**src/rtl/serial_addsub_ctrl_pkg.sv**
```systemverilog
// Shared encodings for the bit-serial add/subtract controller:
// FSM state values and the op-select meaning.
package serial_addsub_ctrl_pkg;

   typedef enum logic [1:0] {
      ST_IDLE  = 2'd0,
      ST_SHIFT = 2'd1,
      ST_DONE  = 2'd2
   } state_t;

   localparam logic OP_ADD = 1'b0;
   localparam logic OP_SUB = 1'b1;

endpackage

```
**src/rtl/serial_bit_slice.sv**
```systemverilog
// One-bit full adder slice built from two half-adder cells and an OR
// that merges their carries.
module serial_bit_slice (
   input  logic a_bit,
   input  logic b_bit,
   input  logic c_in,
   output logic s,
   output logic c_o
);

   logic half_sum;
   logic half_carry_ab;
   logic half_carry_c;

   assign half_sum      = a_bit ^ b_bit;
   assign half_carry_ab = a_bit & b_bit;
   assign s             = half_sum ^ c_in;
   assign half_carry_c  = half_sum & c_in;
   assign c_o           = half_carry_ab | half_carry_c;

endmodule

```
**src/rtl/serial_addsub_ctrl.sv**
```systemverilog
// Bit-serial add/subtract controller: one full-adder slice is stepped
// LSB-first over WIDTH cycles, with valid/ready handshakes on both sides.
module serial_addsub_ctrl #(
   parameter int WIDTH = 8,
   parameter int CNT_W = $clog2(WIDTH)
) (
   input  logic             clk,
   input  logic             rst,
   input  logic             in_valid,
   output logic             in_ready,
   input  logic [WIDTH-1:0] a,
   input  logic [WIDTH-1:0] b,
   input  logic             op_sub,
   output logic             out_valid,
   input  logic             out_ready,
   output logic [WIDTH-1:0] result,
   output logic             c_out,
   output logic             ovf,
   output logic             zero
);

   import serial_addsub_ctrl_pkg::*;

   localparam logic [CNT_W-1:0] LAST_BIT = CNT_W'(WIDTH - 1);

   state_t           state;
   logic [CNT_W-1:0] cnt;
   logic             carry;
   logic [WIDTH-1:0] sa;
   logic [WIDTH-1:0] sb;
   logic [WIDTH-1:0] r;
   logic [WIDTH-1:0] r_next;
   logic             slice_s;
   logic             slice_c;

   serial_bit_slice u_slice (
      .a_bit (sa[0]),
      .b_bit (sb[0]),
      .c_in  (carry),
      .s     (slice_s),
      .c_o   (slice_c)
   );

   assign r_next = {slice_s, r[WIDTH-1:1]};

   // The result port is loaded only on the final slice step, so a
   // half-built sum in r never reaches the outputs.
   always_ff @(posedge clk) begin
      if (rst) begin
         state     <= ST_IDLE;
         cnt       <= '0;
         carry     <= 1'b0;
         sa        <= '0;
         sb        <= '0;
         r         <= '0;
         in_ready  <= 1'b1;
         out_valid <= 1'b0;
         result    <= '0;
         c_out     <= 1'b0;
         ovf       <= 1'b0;
         zero      <= 1'b0;
      end else begin
         case (state)
            ST_IDLE: begin
               if (in_valid) begin
                  sa       <= a;
                  sb       <= (op_sub == OP_ADD) ? b : ~b;
                  carry    <= (op_sub == OP_SUB);
                  cnt      <= '0;
                  in_ready <= 1'b0;
                  state    <= ST_SHIFT;
               end
            end
            ST_SHIFT: begin
               carry <= slice_c;
               sa    <= sa >> 1;
               sb    <= sb >> 1;
               r     <= r_next;
               cnt   <= cnt + CNT_W'(1);
               // Carry into the MSB is still in the flop on this step.
               if (cnt == LAST_BIT) begin
                  result    <= r_next;
                  c_out     <= slice_c;
                  ovf       <= carry ^ slice_c;
                  zero      <= (r_next == '0);
                  out_valid <= 1'b1;
                  state     <= ST_DONE;
               end
            end
            ST_DONE: begin
               if (out_ready) begin
                  out_valid <= 1'b0;
                  in_ready  <= 1'b1;
                  state     <= ST_IDLE;
               end
            end
            default: begin
               out_valid <= 1'b0;
               in_ready  <= 1'b1;
               state     <= ST_IDLE;
            end
         endcase
      end
   end

endmodule

```
**config.mk**
```make
export PLATFORM = ihp-sg13g2
export DESIGN_NAME = serial_addsub_ctrl
export DESIGN_NICKNAME = d
export VERILOG_FILES = /design/src/rtl/serial_addsub_ctrl_pkg.sv /design/src/rtl/serial_bit_slice.sv /design/src/rtl/serial_addsub_ctrl.sv
export SDC_FILE = /design/constraint.sdc
export NUM_CORES = 1
export LEC_CHECK = 0
export BUFFER_PORTS_ARGS = -buffer_cell sg13g2_buf_2
export CAP_MARGIN = 20
export CORE_UTILIZATION = 55
export DETAILED_ROUTE_END_ITERATION = 8
export PLACE_DENSITY = 0.84
export SLEW_MARGIN = 30
export SYNTH_ARGS = -nofsm -noshare
export SYNTH_HDL_FRONTEND = slang
export SYNTH_SLANG_ARGS = --single-unit
```
**constraint.sdc**
```tcl
create_clock -name clk -period 1.4 [get_ports clk]
set_input_delay 0.14 -clock clk [delete_from_list [all_inputs] [get_ports clk]]
set_output_delay 0.14 -clock clk [all_outputs]
set_load 0.01 [all_outputs]
```
# Word level (Yosys, flattened, before mapping)
# Cells that the tools add are included.
classes:
  add_sub_neg: 1
  n_eq_ne: 6
  mux: 19
  n_bitwise: 9
  n_reduce_logical: 8
op_table:
  columns: ["cell", "count"]
  rows:
  - ["8-bit case mux with 2 select lines", 2]
  - ["8-bit 2-to-1 mux", 3]
  - ["3-bit AND reduction", 3]
  - ["8-bit zero test", 1]
  - ["8-bit NOT", 1]
  - ["2-bit 2-to-1 mux", 3]
  - ["2-bit != test, second input constant", 3]
  - ["1-bit case mux with 3 select lines", 2]
  - ["2-bit case mux with 3 select lines", 1]
  - ["3-bit case mux with 2 select lines", 1]
  - ["1-bit 2-to-1 mux", 5]
  - ["2-bit AND reduction", 2]
  - ["3-bit by 1-bit adder with 3-bit output, second input constant", 1]
  - ["3-bit equality test, second input constant", 1]
  - ["3-bit 2-to-1 mux", 1]
  - ["1-bit bitwise XOR", 3]
  - ["1-bit AND", 2]
  - ["2-bit by 1-bit equality test with 1-bit output, second input constant", 1]
  - ["2-bit equality test, second input constant", 1]
  - ["2-bit zero test", 1]
  - ["1-bit NOT", 2]
  - ["1-bit case mux with 2 select lines", 1]
  - ["2-bit nonzero test", 1]
  - ["1-bit bitwise OR", 1]
totals:
  register_bits: 43
  input_bits: 21
  output_inout_bits: 13

# Logic depth before layout (Yosys ltp)
# Gate-level depths: netlist of run 1.
depth:
  depth_word: 4
  mapped_depth: 7

# Hierarchy
# From an unflattened synthesis of run 1, not the netlist that was laid out.
hier_totals:
  hier_cells: 252
  area_unflattened_um2: 4271.1
modules_own_cells:
  columns: ["mod", "instances", "cells_per_inst", "area_per_inst_um2", "seq_area_each_um2"]
  rows:
  - ["serial_addsub_ctrl", 1, 247, 4218.4, 2057.5]
  - ["serial_bit_slice", 1, 5, 52.6, 0.0]

# Worst setup path after synthesis of run 1
# No wires, ideal clock.
synth_timing:
  path_kind: "reg2reg"
  start: "reg state[0]"
  end: "reg result[6]"
  arrival_time_ns: 0.847
  required_time_ns: 1.274
  path_slack_ns: 0.427
  path_stages_with_launch: 7
  path_buffers: 2
  synth_period_minus_slack_ns: 0.973
  path_cell_list: "dfrbpq_1 -> buf_8 -> nor2b_2 -> nand4_1 -> buf_4 -> nand2_1 -> a21oi_1"
synth_via:
  elab_chain_cells: 2
synth_lines:
  columns: ["item", "line_no", "source"]
  rows:
  - ["start: declaration", "serial_addsub_ctrl.sv:26", "state_t state;"]
  - ["start signal: assignment", "serial_addsub_ctrl.sv:50", "state <= ST_IDLE;"]
  - ["start signal: assignment", "serial_addsub_ctrl.sv:71", "state <= ST_SHIFT;"]
  - ["start signal: assignment", "serial_addsub_ctrl.sv:87", "state <= ST_DONE;"]
  - ["2-bit by 1-bit equality test with 1-bit output", "serial_addsub_ctrl.sv:63", "case (state)"]
  - ["2-bit AND reduction (no line)", null, null]
  - ["end signal: assignment", "serial_addsub_ctrl.sv:82", "result <= r_next;"]
  - ["end: declaration", "serial_addsub_ctrl.sv:16", "output logic [WIDTH-1:0] result,"]
# Every way passes these cells.
# A chain may end at the register's enable or synchronous reset.

# Worst setup path after layout of run 1
layout_timing:
  start: "reg state[1]"
  end: "reg r[1]"
layout_via:
  elab_chain_cells: 1
layout_lines:
  columns: ["item", "line_no", "source"]
  rows:
  - ["2-bit by 1-bit equality test with 1-bit output", "serial_addsub_ctrl.sv:63", null]
  - ["end signal: assignment", "serial_addsub_ctrl.sv:78", "r <= r_next;"]
  - ["end: declaration", "serial_addsub_ctrl.sv:31", "logic [WIDTH-1:0] r;"]
# Every way passes these cells.

==> flow_summary.ini, run 1 <==
[worst_setup_path]
crit_type = flop to flop
setup.worst_path.start = state[1]
path_max_fanout = 8
reg2reg_from = state[1]
critPathLaunchType = flop
rrSetupSlack_ps = 250
end_kind = flop
required_ps = 1490
arrival_ps = 1240

[logic_synthesis]
synth_xor_area_share_pct = 3.776
synth_top_area_share_pct = 53.52
synth_cell_types = 27
synth_comb_area_leader = simple AND/OR/NAND/NOR gates
synth.avg_cell_area_um2 = 16.64
yosysSeqAreaShare_pct = 53.52
synthSimpleGateAreaFrac_pct = 21.81
synth_area_um2 = 3845
yosys.area.top_type = dfrbpq_1
synth_compound_gate_area_share_pct = 12.45
yosys_warnings = 1
synthFlopType = dfrbpq_1
synth-seq-cells = 42
synthMuxAreaShare_pct = 3.776
synthCells = 231
synth_area_leaders = dfrbpq_1 (54%), nand2_1 (6.6%), a21oi_1 (4.7%)

[final_layout]
final_util_pct = 70.25
finalNetCount = 340
final_cell_mix = dfrbpq_1 (42), tiehi (42), nand2_1 (35)
drive_gt1_share_pct = 14.55
area_growth_pct = 20.43
num-fill-cells = 332
antenna_cells = 0

[floorplanning]
start_util_pct = 58.33
ios = 34
die_h_um = 118.6
core-area_um2 = 6592
tapCellCount = 0
placementRows = 21
dieWidth_um = 118.6
dieArea_um2 = 14070

[sta]
fin_setup_tns_ps = 0
drv_slew = 0
fin_skew_ps = 4.406
grt_setup_unrepaired = false
fmax_mhz = 870.2
holdWs_ps = 80.46
finalHoldViolations = 0
post-route-min-period_ps = 1149
finalSetupViolations = 0
fanout_violations = 0
maxSlewHeadroom_pct = 86.88
worst_pin_slew_ps = 329.0
min_period_over_period_pct = 82.09

[placed_design]
gp_congestion = 0.4918
dpl.hpwl_um = 5043
io_buffers = 33

[global_route]
gr-total-overflow = 0
grt_pass1_wl_um = 10960
grt_max_degree = 9
antenna_found_initial = 0
gr-usage-all-layers_pct = 6.854
grt_pass1_vias = 1857

[power]
p_sw_mw = 0.3967
internal_power_mw = 2.007
power_frac_seq_pct = 70.8
power_density_nw_per_um2 = 519.2
clockPowerShare_pct = 21.5
p_comb_share_pct = 7.7
leakage_nw = 140.8
swShare_pct = 16.50
ir_drop_v = 0.004161

[clock_network]
clockBufferDepth = 2
cts_root_buf = buf_4
cts_inserted_buffers = 9
clk_latency_ps = 220
cts_setup_buffers = 0
postCtsHoldBufs = 0
clk_transition_reported_paths_ps = 40
clock_sinks = 42
post_cts_resized = 0
cts_tree = done
htree_levels = 3

[detailed_routing]
routedWlPerCell_um = 20.22
vias = 1734
wl_um = 6532
drt_first_pass_iters = 4
route.detailed.drc = 0
post_drt_via_cell_ratio = 5.368
drtAntennaViolNets = 0
first_iter_violations = 87

[status]
status = completed

[worst_hold_path]
min_from = rst
hold_class = input port to flop

[job]
cap_violations = 0
[per-stage QoR]
step	instances	total power, mW	area [µm²]	setup slack (ps)
final	323	2.404	4630	250.8
after global routing	323	2.501	4630	176.0
after CTS	323	2.420	4630	277.6
after detailed placement	308	1.902	4467	299.5
after global placement	308	1.897	4467	309.8
after floorplan	272	1.849	4142	426.8
[synthesized netlist by cell type, drive strengths merged (2+ instances only)]
| master | instances |
|---|---|
| nand2b | 4 |
| a21oi | 20 |
| xor2 | 8 |
| dfrbpq | 42 |
| nor2 | 25 |
| nor3 | 14 |
| nand2 | 35 |
| mux2 | 8 |
| o21ai | 18 |
| buf | 16 |
| xnor2 | 2 |
| nor2b | 5 |
| nor4 | 2 |
| a22oi | 11 |
| inv | 5 |
| nand3b | 9 |
[cell type report]
class                      count  area, µm²  area share, %
clock buffer                   9      130.6          2.821
clock inverter                 6      32.66         0.7053
inverter                       5      27.22         0.5878
multi-input combinational    167       1608          34.72
sequential                    42       2058          44.44
tie                           42      304.8          6.583
timing repair buffer          52      469.9          10.15
[kinds of logic (layout without fill, tap and decap cells)]
| kind of cell | Yosys count | count (layout) |
|---|---|---|
| AND/OR/NAND/NOR | 99 | 99 |
| buffers and inverters | 21 | 72 |
| AO/OA/AOI/OAI | 50 | 50 |
| other | 1 | 42 |
| XOR/XNOR | 10 | 10 |
| flip-flops | 42 | 42 |
| multiplexers | 8 | 8 |
[power groups by stage]
stage	combinational [mW]	clock (mW)	sequential, mW
floorplan	0.137	0	1.71
global placement	0.178	0	1.72
detailed placement	0.181	0	1.72
CTS	0.183	0.536	1.70
global route	0.208	0.591	1.70
finish	0.185	0.518	1.70
[critical path, cell delays in order (launching register included)]
cell and delay [ps]:
dfrbpq_1 270, nand2b_1 120, buf_1 220, buf_1 220, nand2_1 100, a21oi_1 90
[worst paths after layout]
path                             endpoint  depth (start not counted)
worst max-delay path                 r[1]                          5
worst max register to register       r[1]                          5
worst min-delay path                 r[5]                          2
worst min register to register  out_valid                          2
[per-layer routing]
layer / share of wire [%] / up-vias / global-route usage [%] / wire length, µm
Metal4: 2.6 / 3 / 0.2710 / 172
Metal1: - / 956 / - / -
Metal2: 54 / 741 / 18.06 / 3517
Metal3: 43 / 34 / 10.13 / 2833
Metal5: 0.14 / - / 0 / 9
[flip-flops by register name, indices dropped and copies added, names as in the netlist, 2 cells and up]
| signal | cells |
|---|---|
| sb | 8 |
| state | 2 |
| cnt | 3 |
| r | 7 |
| result | 8 |
| sa | 8 |
(Power assumes the default switching activity.)
==> run 2: changes to the inputs <==
--- a/config.mk
+++ b/config.mk
@@ -7,9 +7,9 @@
 export LEC_CHECK = 0
 export BUFFER_PORTS_ARGS = -buffer_cell sg13g2_buf_2
 export CAP_MARGIN = 20
-export CORE_UTILIZATION = 55
+export CORE_UTILIZATION = 51
 export DETAILED_ROUTE_END_ITERATION = 8
-export PLACE_DENSITY = 0.84
+export PLACE_DENSITY = 0.82
 export SLEW_MARGIN = 30
 export SYNTH_ARGS = -nofsm -noshare
 export SYNTH_HDL_FRONTEND = slang
==> constraint.sdc (replaced) <==
create_clock -name clk -period 0.9 [get_ports clk]
set_input_delay 0.09 -clock clk [delete_from_list [all_inputs] [get_ports clk]]
set_output_delay 0.09 -clock clk [all_outputs]
set_load 0.01 [all_outputs]
==> flow_summary.ini, run 2 (synthesis gave the netlist of run 1 again) <==
[status]
status = finished with violations
violations = negative setup slack

[worst_setup_path]
crit_type = flop to flop
arrival_ps = 990
critPathLaunchType = flop
end_kind = flop
path_max_fanout = 7
reg2reg_from = state[1]
reg2reg_to = sa[5]
rrSetupSlack_ps = -3
r2r_cells = 5
required_ps = 990

[detailed_routing]
route.detailed.drc = 0
vias = 1865
wl_metal2_um = 4048
wl_um = 7094
routedWlPerCell_um = 20.93
wl_metal3_um = 2763
first_iter_violations = 144
post_drt_via_cell_ratio = 5.501
top_layer_used = Metal4
drt_first_pass_iters = 4
drtAntennaViolNets = 0
wl_metal4_um = 282

[sta]
grt_setup_unrepaired = true
fanout_violations = 0
fin_skew_ps = 6.300
finalHoldViolations = 0
fin_setup_tns_ps = -2.883
post-route-min-period_ps = 902.9
worst_slack_ps = -2.883
worst_pin_slew_ps = 183.2
fmax_mhz = 1108
drv_slew = 0
min_period_over_period_pct = 100.3
finalSetupViolations = 1
maxSlewHeadroom_pct = 92.70

[power]
power_density_nw_per_um2 = 776.2
leakage_nw = 165.4
ir_drop_v = 0.005558
total_power_mw = 3.803

[clock_network]
cts_root_buf = buf_4
cts_inserted_buffers = 9
htree_levels = 3
clk_transition_reported_paths_ps = 50
clockBufferDepth = 2
cts_tree = done
clk_latency_ps = 230
clock_sinks = 42

[final_layout]
top_regs = result x8, sa x8, sb x8
layout_commonest_cell = buf_2
final_cell_mix = buf_2 (43), tiehi (42), dfrbpq_1 (40)
finalNetCount = 356
antenna_cells = 0
drive_gt1_share_pct = 23.60
area_growth_pct = 27.42

[worst_hold_path]
hold_class = input port to flop
holdPathStages = 2
min_from = rst
hold_end = cnt[0]

[floorplanning]
start_util_pct = 53.51
die_h_um = 121.8
ios = 34
tapCellCount = 0
placementRows = 22
dieArea_um2 = 14840
dieWidth_um = 121.8
core-area_um2 = 7185

[placed_design]
dpl.hpwl_um = 5468
pre_cts_ws_ps = -95.97
io_buffers = 33
gp_congestion = 0.4676

[global_route]
antenna_found_initial = 0
grt_pass1_wl_um = 11120
gr-usage-all-layers_pct = 6.861
grt_max_degree = 9
grt_pass1_vias = 1831
gr-total-overflow = 0

[job]
cap_violations = 0
==> run 2: where the power goes <==
group | total, mW | switching [mW] | internal [mW]
Clock | 0.819 | 0.431 | 0.387
Combinational | 0.344 | 0.183 | 0.160
Sequential | 2.64 | 0.0346 | 2.61
Total | 3.80 | 0.649 | 3.15
==> run 2: repair_timing <==
item / 4_1_cts / 5_1_grt
hold buffers: 0 / 0
gates resized for setup: 7 / 25
setup endpoints to repair: 11 / 30
setup buffers: 0 / 1
pin swaps: 1 / 9
==> run 2: area by class of cell <==
type	instances	area, µm²
fill	358	2286
sequential	42	2061
multi-input combinational	167	1700
timing repair buffer	68	642.3
tie	42	304.8
clock buffer	9	130.6
clock inverter	6	32.66
inverter	5	27.22
==> run 2: metrics by stage <==
stage / instances / area, µm² / hold WS (ps) / utilization [%]
2_1_floorplan: 272 / 4157 / 232.9 / -
3_3_place_gp: 323 / 4594 / 285.2 / 63.94
3_5_place_dp: 323 / 4594 / 288.2 / 63.94
4_1_cts: 338 / 4785 / 53.76 / 66.59
5_1_grt: 339 / 4899 / 45.41 / 68.18
6_report: 339 / 4899 / 56.23 / 68.18
==> run 2: worst max-delay path by stage <==
stage | cells past startpoint | endpoint | slack, ps | start
6_report | 5 | sa[5] | -3 | state[1]
5_1_grt | 5 | result[7] | -60 | state[0]
4_1_cts | 5 | sa[5] | 7 | state[1]
3_5_place_dp | 5 | sa[5] | -100 | state[1]
3_3_place_gp | 5 | sa[5] | 3 | state[1]
2_1_floorplan | 6 | result[6] | -50 | state[0]
==> run 2: worst max-delay path: stages (launching register included) <==
cell and delay [ps]:
dfrbpq_2 210, nand2b_2 140, buf_4 120, mux2_1 160, nor2_2 50, nor3_2 90
==> run 2: metal layers <==
| layer | GRT usage, % | up-vias |
|---|---|---|
| Metal5 | 0 | - |
| Metal4 | 0 | 0 |
| Metal3 | 9.246 | 57 |
| Metal2 | 19.42 | 814 |
| Metal1 | - | 994 |
==> run 3: changes to the inputs <==
--- a/config.mk
+++ b/config.mk
@@ -7,7 +7,9 @@
 export LEC_CHECK = 0
 export BUFFER_PORTS_ARGS = -buffer_cell sg13g2_buf_2
 export CAP_MARGIN = 20
-export CORE_UTILIZATION = 51
+export CELL_PAD_IN_SITES_DETAIL_PLACEMENT = 1
+export CELL_PAD_IN_SITES_GLOBAL_PLACEMENT = 1
+export CORE_UTILIZATION = 41
 export DETAILED_ROUTE_END_ITERATION = 8
 export PLACE_DENSITY = 0.82
 export SLEW_MARGIN = 30
==> flow_summary.ini, run 3 (synthesis gave the netlist of run 1 again) <==
[sta]
finalHoldViolations = 0
fin_setup_tns_ps = -64.69
worst_pin_slew_ps = 201.9
worst_slack_ps = -17.27
fin_skew_ps = 4.922
post-route-min-period_ps = 917.3
finalSetupViolations = 8
min_period_over_period_pct = 101.9
drv_slew = 0
fanout_violations = 0
fmax_mhz = 1090
maxSlewHeadroom_pct = 91.95
grt_setup_unrepaired = true

[power]
clockPowerShare_pct = 21.5
internal_power_mw = 3.186
p_sw_mw = 0.6866
swShare_pct = 17.73
ir_drop_v = 0.006225
leakage_nw = 235.7
power_density_nw_per_um2 = 739.3
p_comb_share_pct = 10.3
power_frac_seq_pct = 68.2

[job]
cap_violations = 0

[floorplanning]
dieWidth_um = 131.8
ios = 34
tapCellCount = 0
dieArea_um2 = 17380
start_util_pct = 42.17
core-area_um2 = 9117
die_h_um = 131.8
placementRows = 25

[worst_setup_path]
crit_type = flop to flop
path_max_fanout = 5
reg2reg_from = state[1]
setup.worst_path.start = state[1]
end_kind = flop
required_ps = 1020
reg2reg_to = c_out
critPathLaunchType = flop
arrival_ps = 1040
worstSetupEndpoint = c_out
r2r_cells = 5
rrSetupSlack_ps = -20

[detailed_routing]
drt_first_pass_iters = 4
first_iter_violations = 84
route.detailed.drc = 0
routedWlPerCell_um = 23.34
wl_metal2_um = 4873
post_drt_via_cell_ratio = 5.341
wl_um = 8147
vias = 1864
drtAntennaViolNets = 0
wl_metal3_um = 3122
wl_metal4_um = 150

[global_route]
gr-usage-all-layers_pct = 6.559
antenna_found_initial = 0
grt_pass1_vias = 2050
grt_pass1_wl_um = 12820
grt_max_degree = 9
gr-total-overflow = 0

[final_layout]
drive_gt1_share_pct = 30.95
design_area_um2 = 5238
fin_cells = 349
area_growth_pct = 36.24
antenna_cells = 0
layout_commonest_cell = tiehi
final_cell_mix = tiehi (42), buf_2 (41), dfrbpq_1 (40)
finalNetCount = 366
top_regs = result x8, sa x8, sb x8
num-fill-cells = 621
final_util_pct = 57.45

[clock_network]
cts_inserted_buffers = 9
htree_levels = 3
cts_tree = done
postCtsHoldBufs = 0
clockBufferDepth = 2
clock_sinks = 42
clk_latency_ps = 230
cts_root_buf = buf_4
clk_transition_reported_paths_ps = 40

[placed_design]
postPlaceCellArea_um2 = 4705
io_buffers = 33
dp.cells = 329
gp_congestion = 0.4668
dpl.hpwl_um = 5829

[status]
violations = negative setup slack
status = finished with violations

[worst_hold_path]
hold_class = input port to flop
holdPathStages = 3
## run 3: changes by cell type in the layout (fill, tap and decap cells not counted), moves of 2 or more
| cell | before | now |
|---|---|---|
| nor3_1 | 11 | 3 |
| nor3_2 | 3 | 11 |
| buf_8 | 3 | 10 |
| nor2_1 | 24 | 19 |
| nor2_2 | 1 | 6 |
| a21oi_1 | 14 | 11 |
| a21oi_2 | 6 | 9 |
| buf_1 | 19 | 22 |
| buf_2 | 43 | 41 |
| nand2_1 | 28 | 26 |
| nand2_2 | 7 | 9 |
## run 3: timing repair
| item | CTS | global route |
|---|---|---|
| endpoints found under the hold margin | 0 | 0 |
| pin swaps | 4 | 15 |
| setup buffers | 3 | 4 |
| cloned | 0 | 0 |
| resized for setup | 17 | 43 |
| endpoints found under the setup margin | 23 | 39 |
## run 3: how the worst min path moves through the flow
stage	from	slack (ps)	end
3_3_place_gp	result[2]	290	result[2]
6_report	out_ready	100	state[1]
4_1_cts	out_ready	100	state[1]
3_5_place_dp	result[2]	290	result[2]
2_1_floorplan	out_ready	230	state[1]
5_1_grt	rst	100	sa[7]
## run 3: final cells by class
class	instances	area, µm²	area share (%)
clock buffers	9	130.6	2.494
clock inverters	6	32.66	0.6235
inverters	5	32.66	0.6235
multi-input cells	167	1805	34.46
flip-flops and latches	42	2061	39.35
tie cells	42	304.8	5.819
repair buffers	78	870.9	16.63
## run 3: stage by stage
step | hold WS (ps) | total power, mW | setup slack [ps]
2_1_floorplan | 232.9 | 2.879 | -52.33
3_3_place_gp | 287.2 | 2.998 | -11.75
3_5_place_dp | 289.3 | 3.012 | -28.13
4_1_cts | 99.46 | 3.843 | -13.46
5_1_grt | 95.36 | 4.025 | -73.21
6_report | 101.0 | 3.873 | -17.27
## run 3: layer usage
metal / up-vias / part of all wire (%) / GRT usage (%)
Metal5: - / 0 / 0
Metal4: 0 / 1.8 / 0.2440
Metal3: 24 / 38 / 9.370
Metal2: 828 / 60 / 17.73
Metal1: 1012 / - / -
## run 3: worst max-delay path: stages (launching register included)
cell	delay, ps
dfrbpq_2	220
nand2b_2	140
nor3_2	160
buf_2	130
and3_1	120
nor3_2	30
## run 3: power by group through the flow
stage / logic (mW) / clock network (mW) / registers (mW)
4_1_cts: 0.349 / 0.855 / 2.64
2_1_floorplan: 0.215 / 0 / 2.66
6_report: 0.399 / 0.833 / 2.64
5_1_grt: 0.442 / 0.941 / 2.64
3_3_place_gp: 0.330 / 0 / 2.67
3_5_place_dp: 0.341 / 0 / 2.67
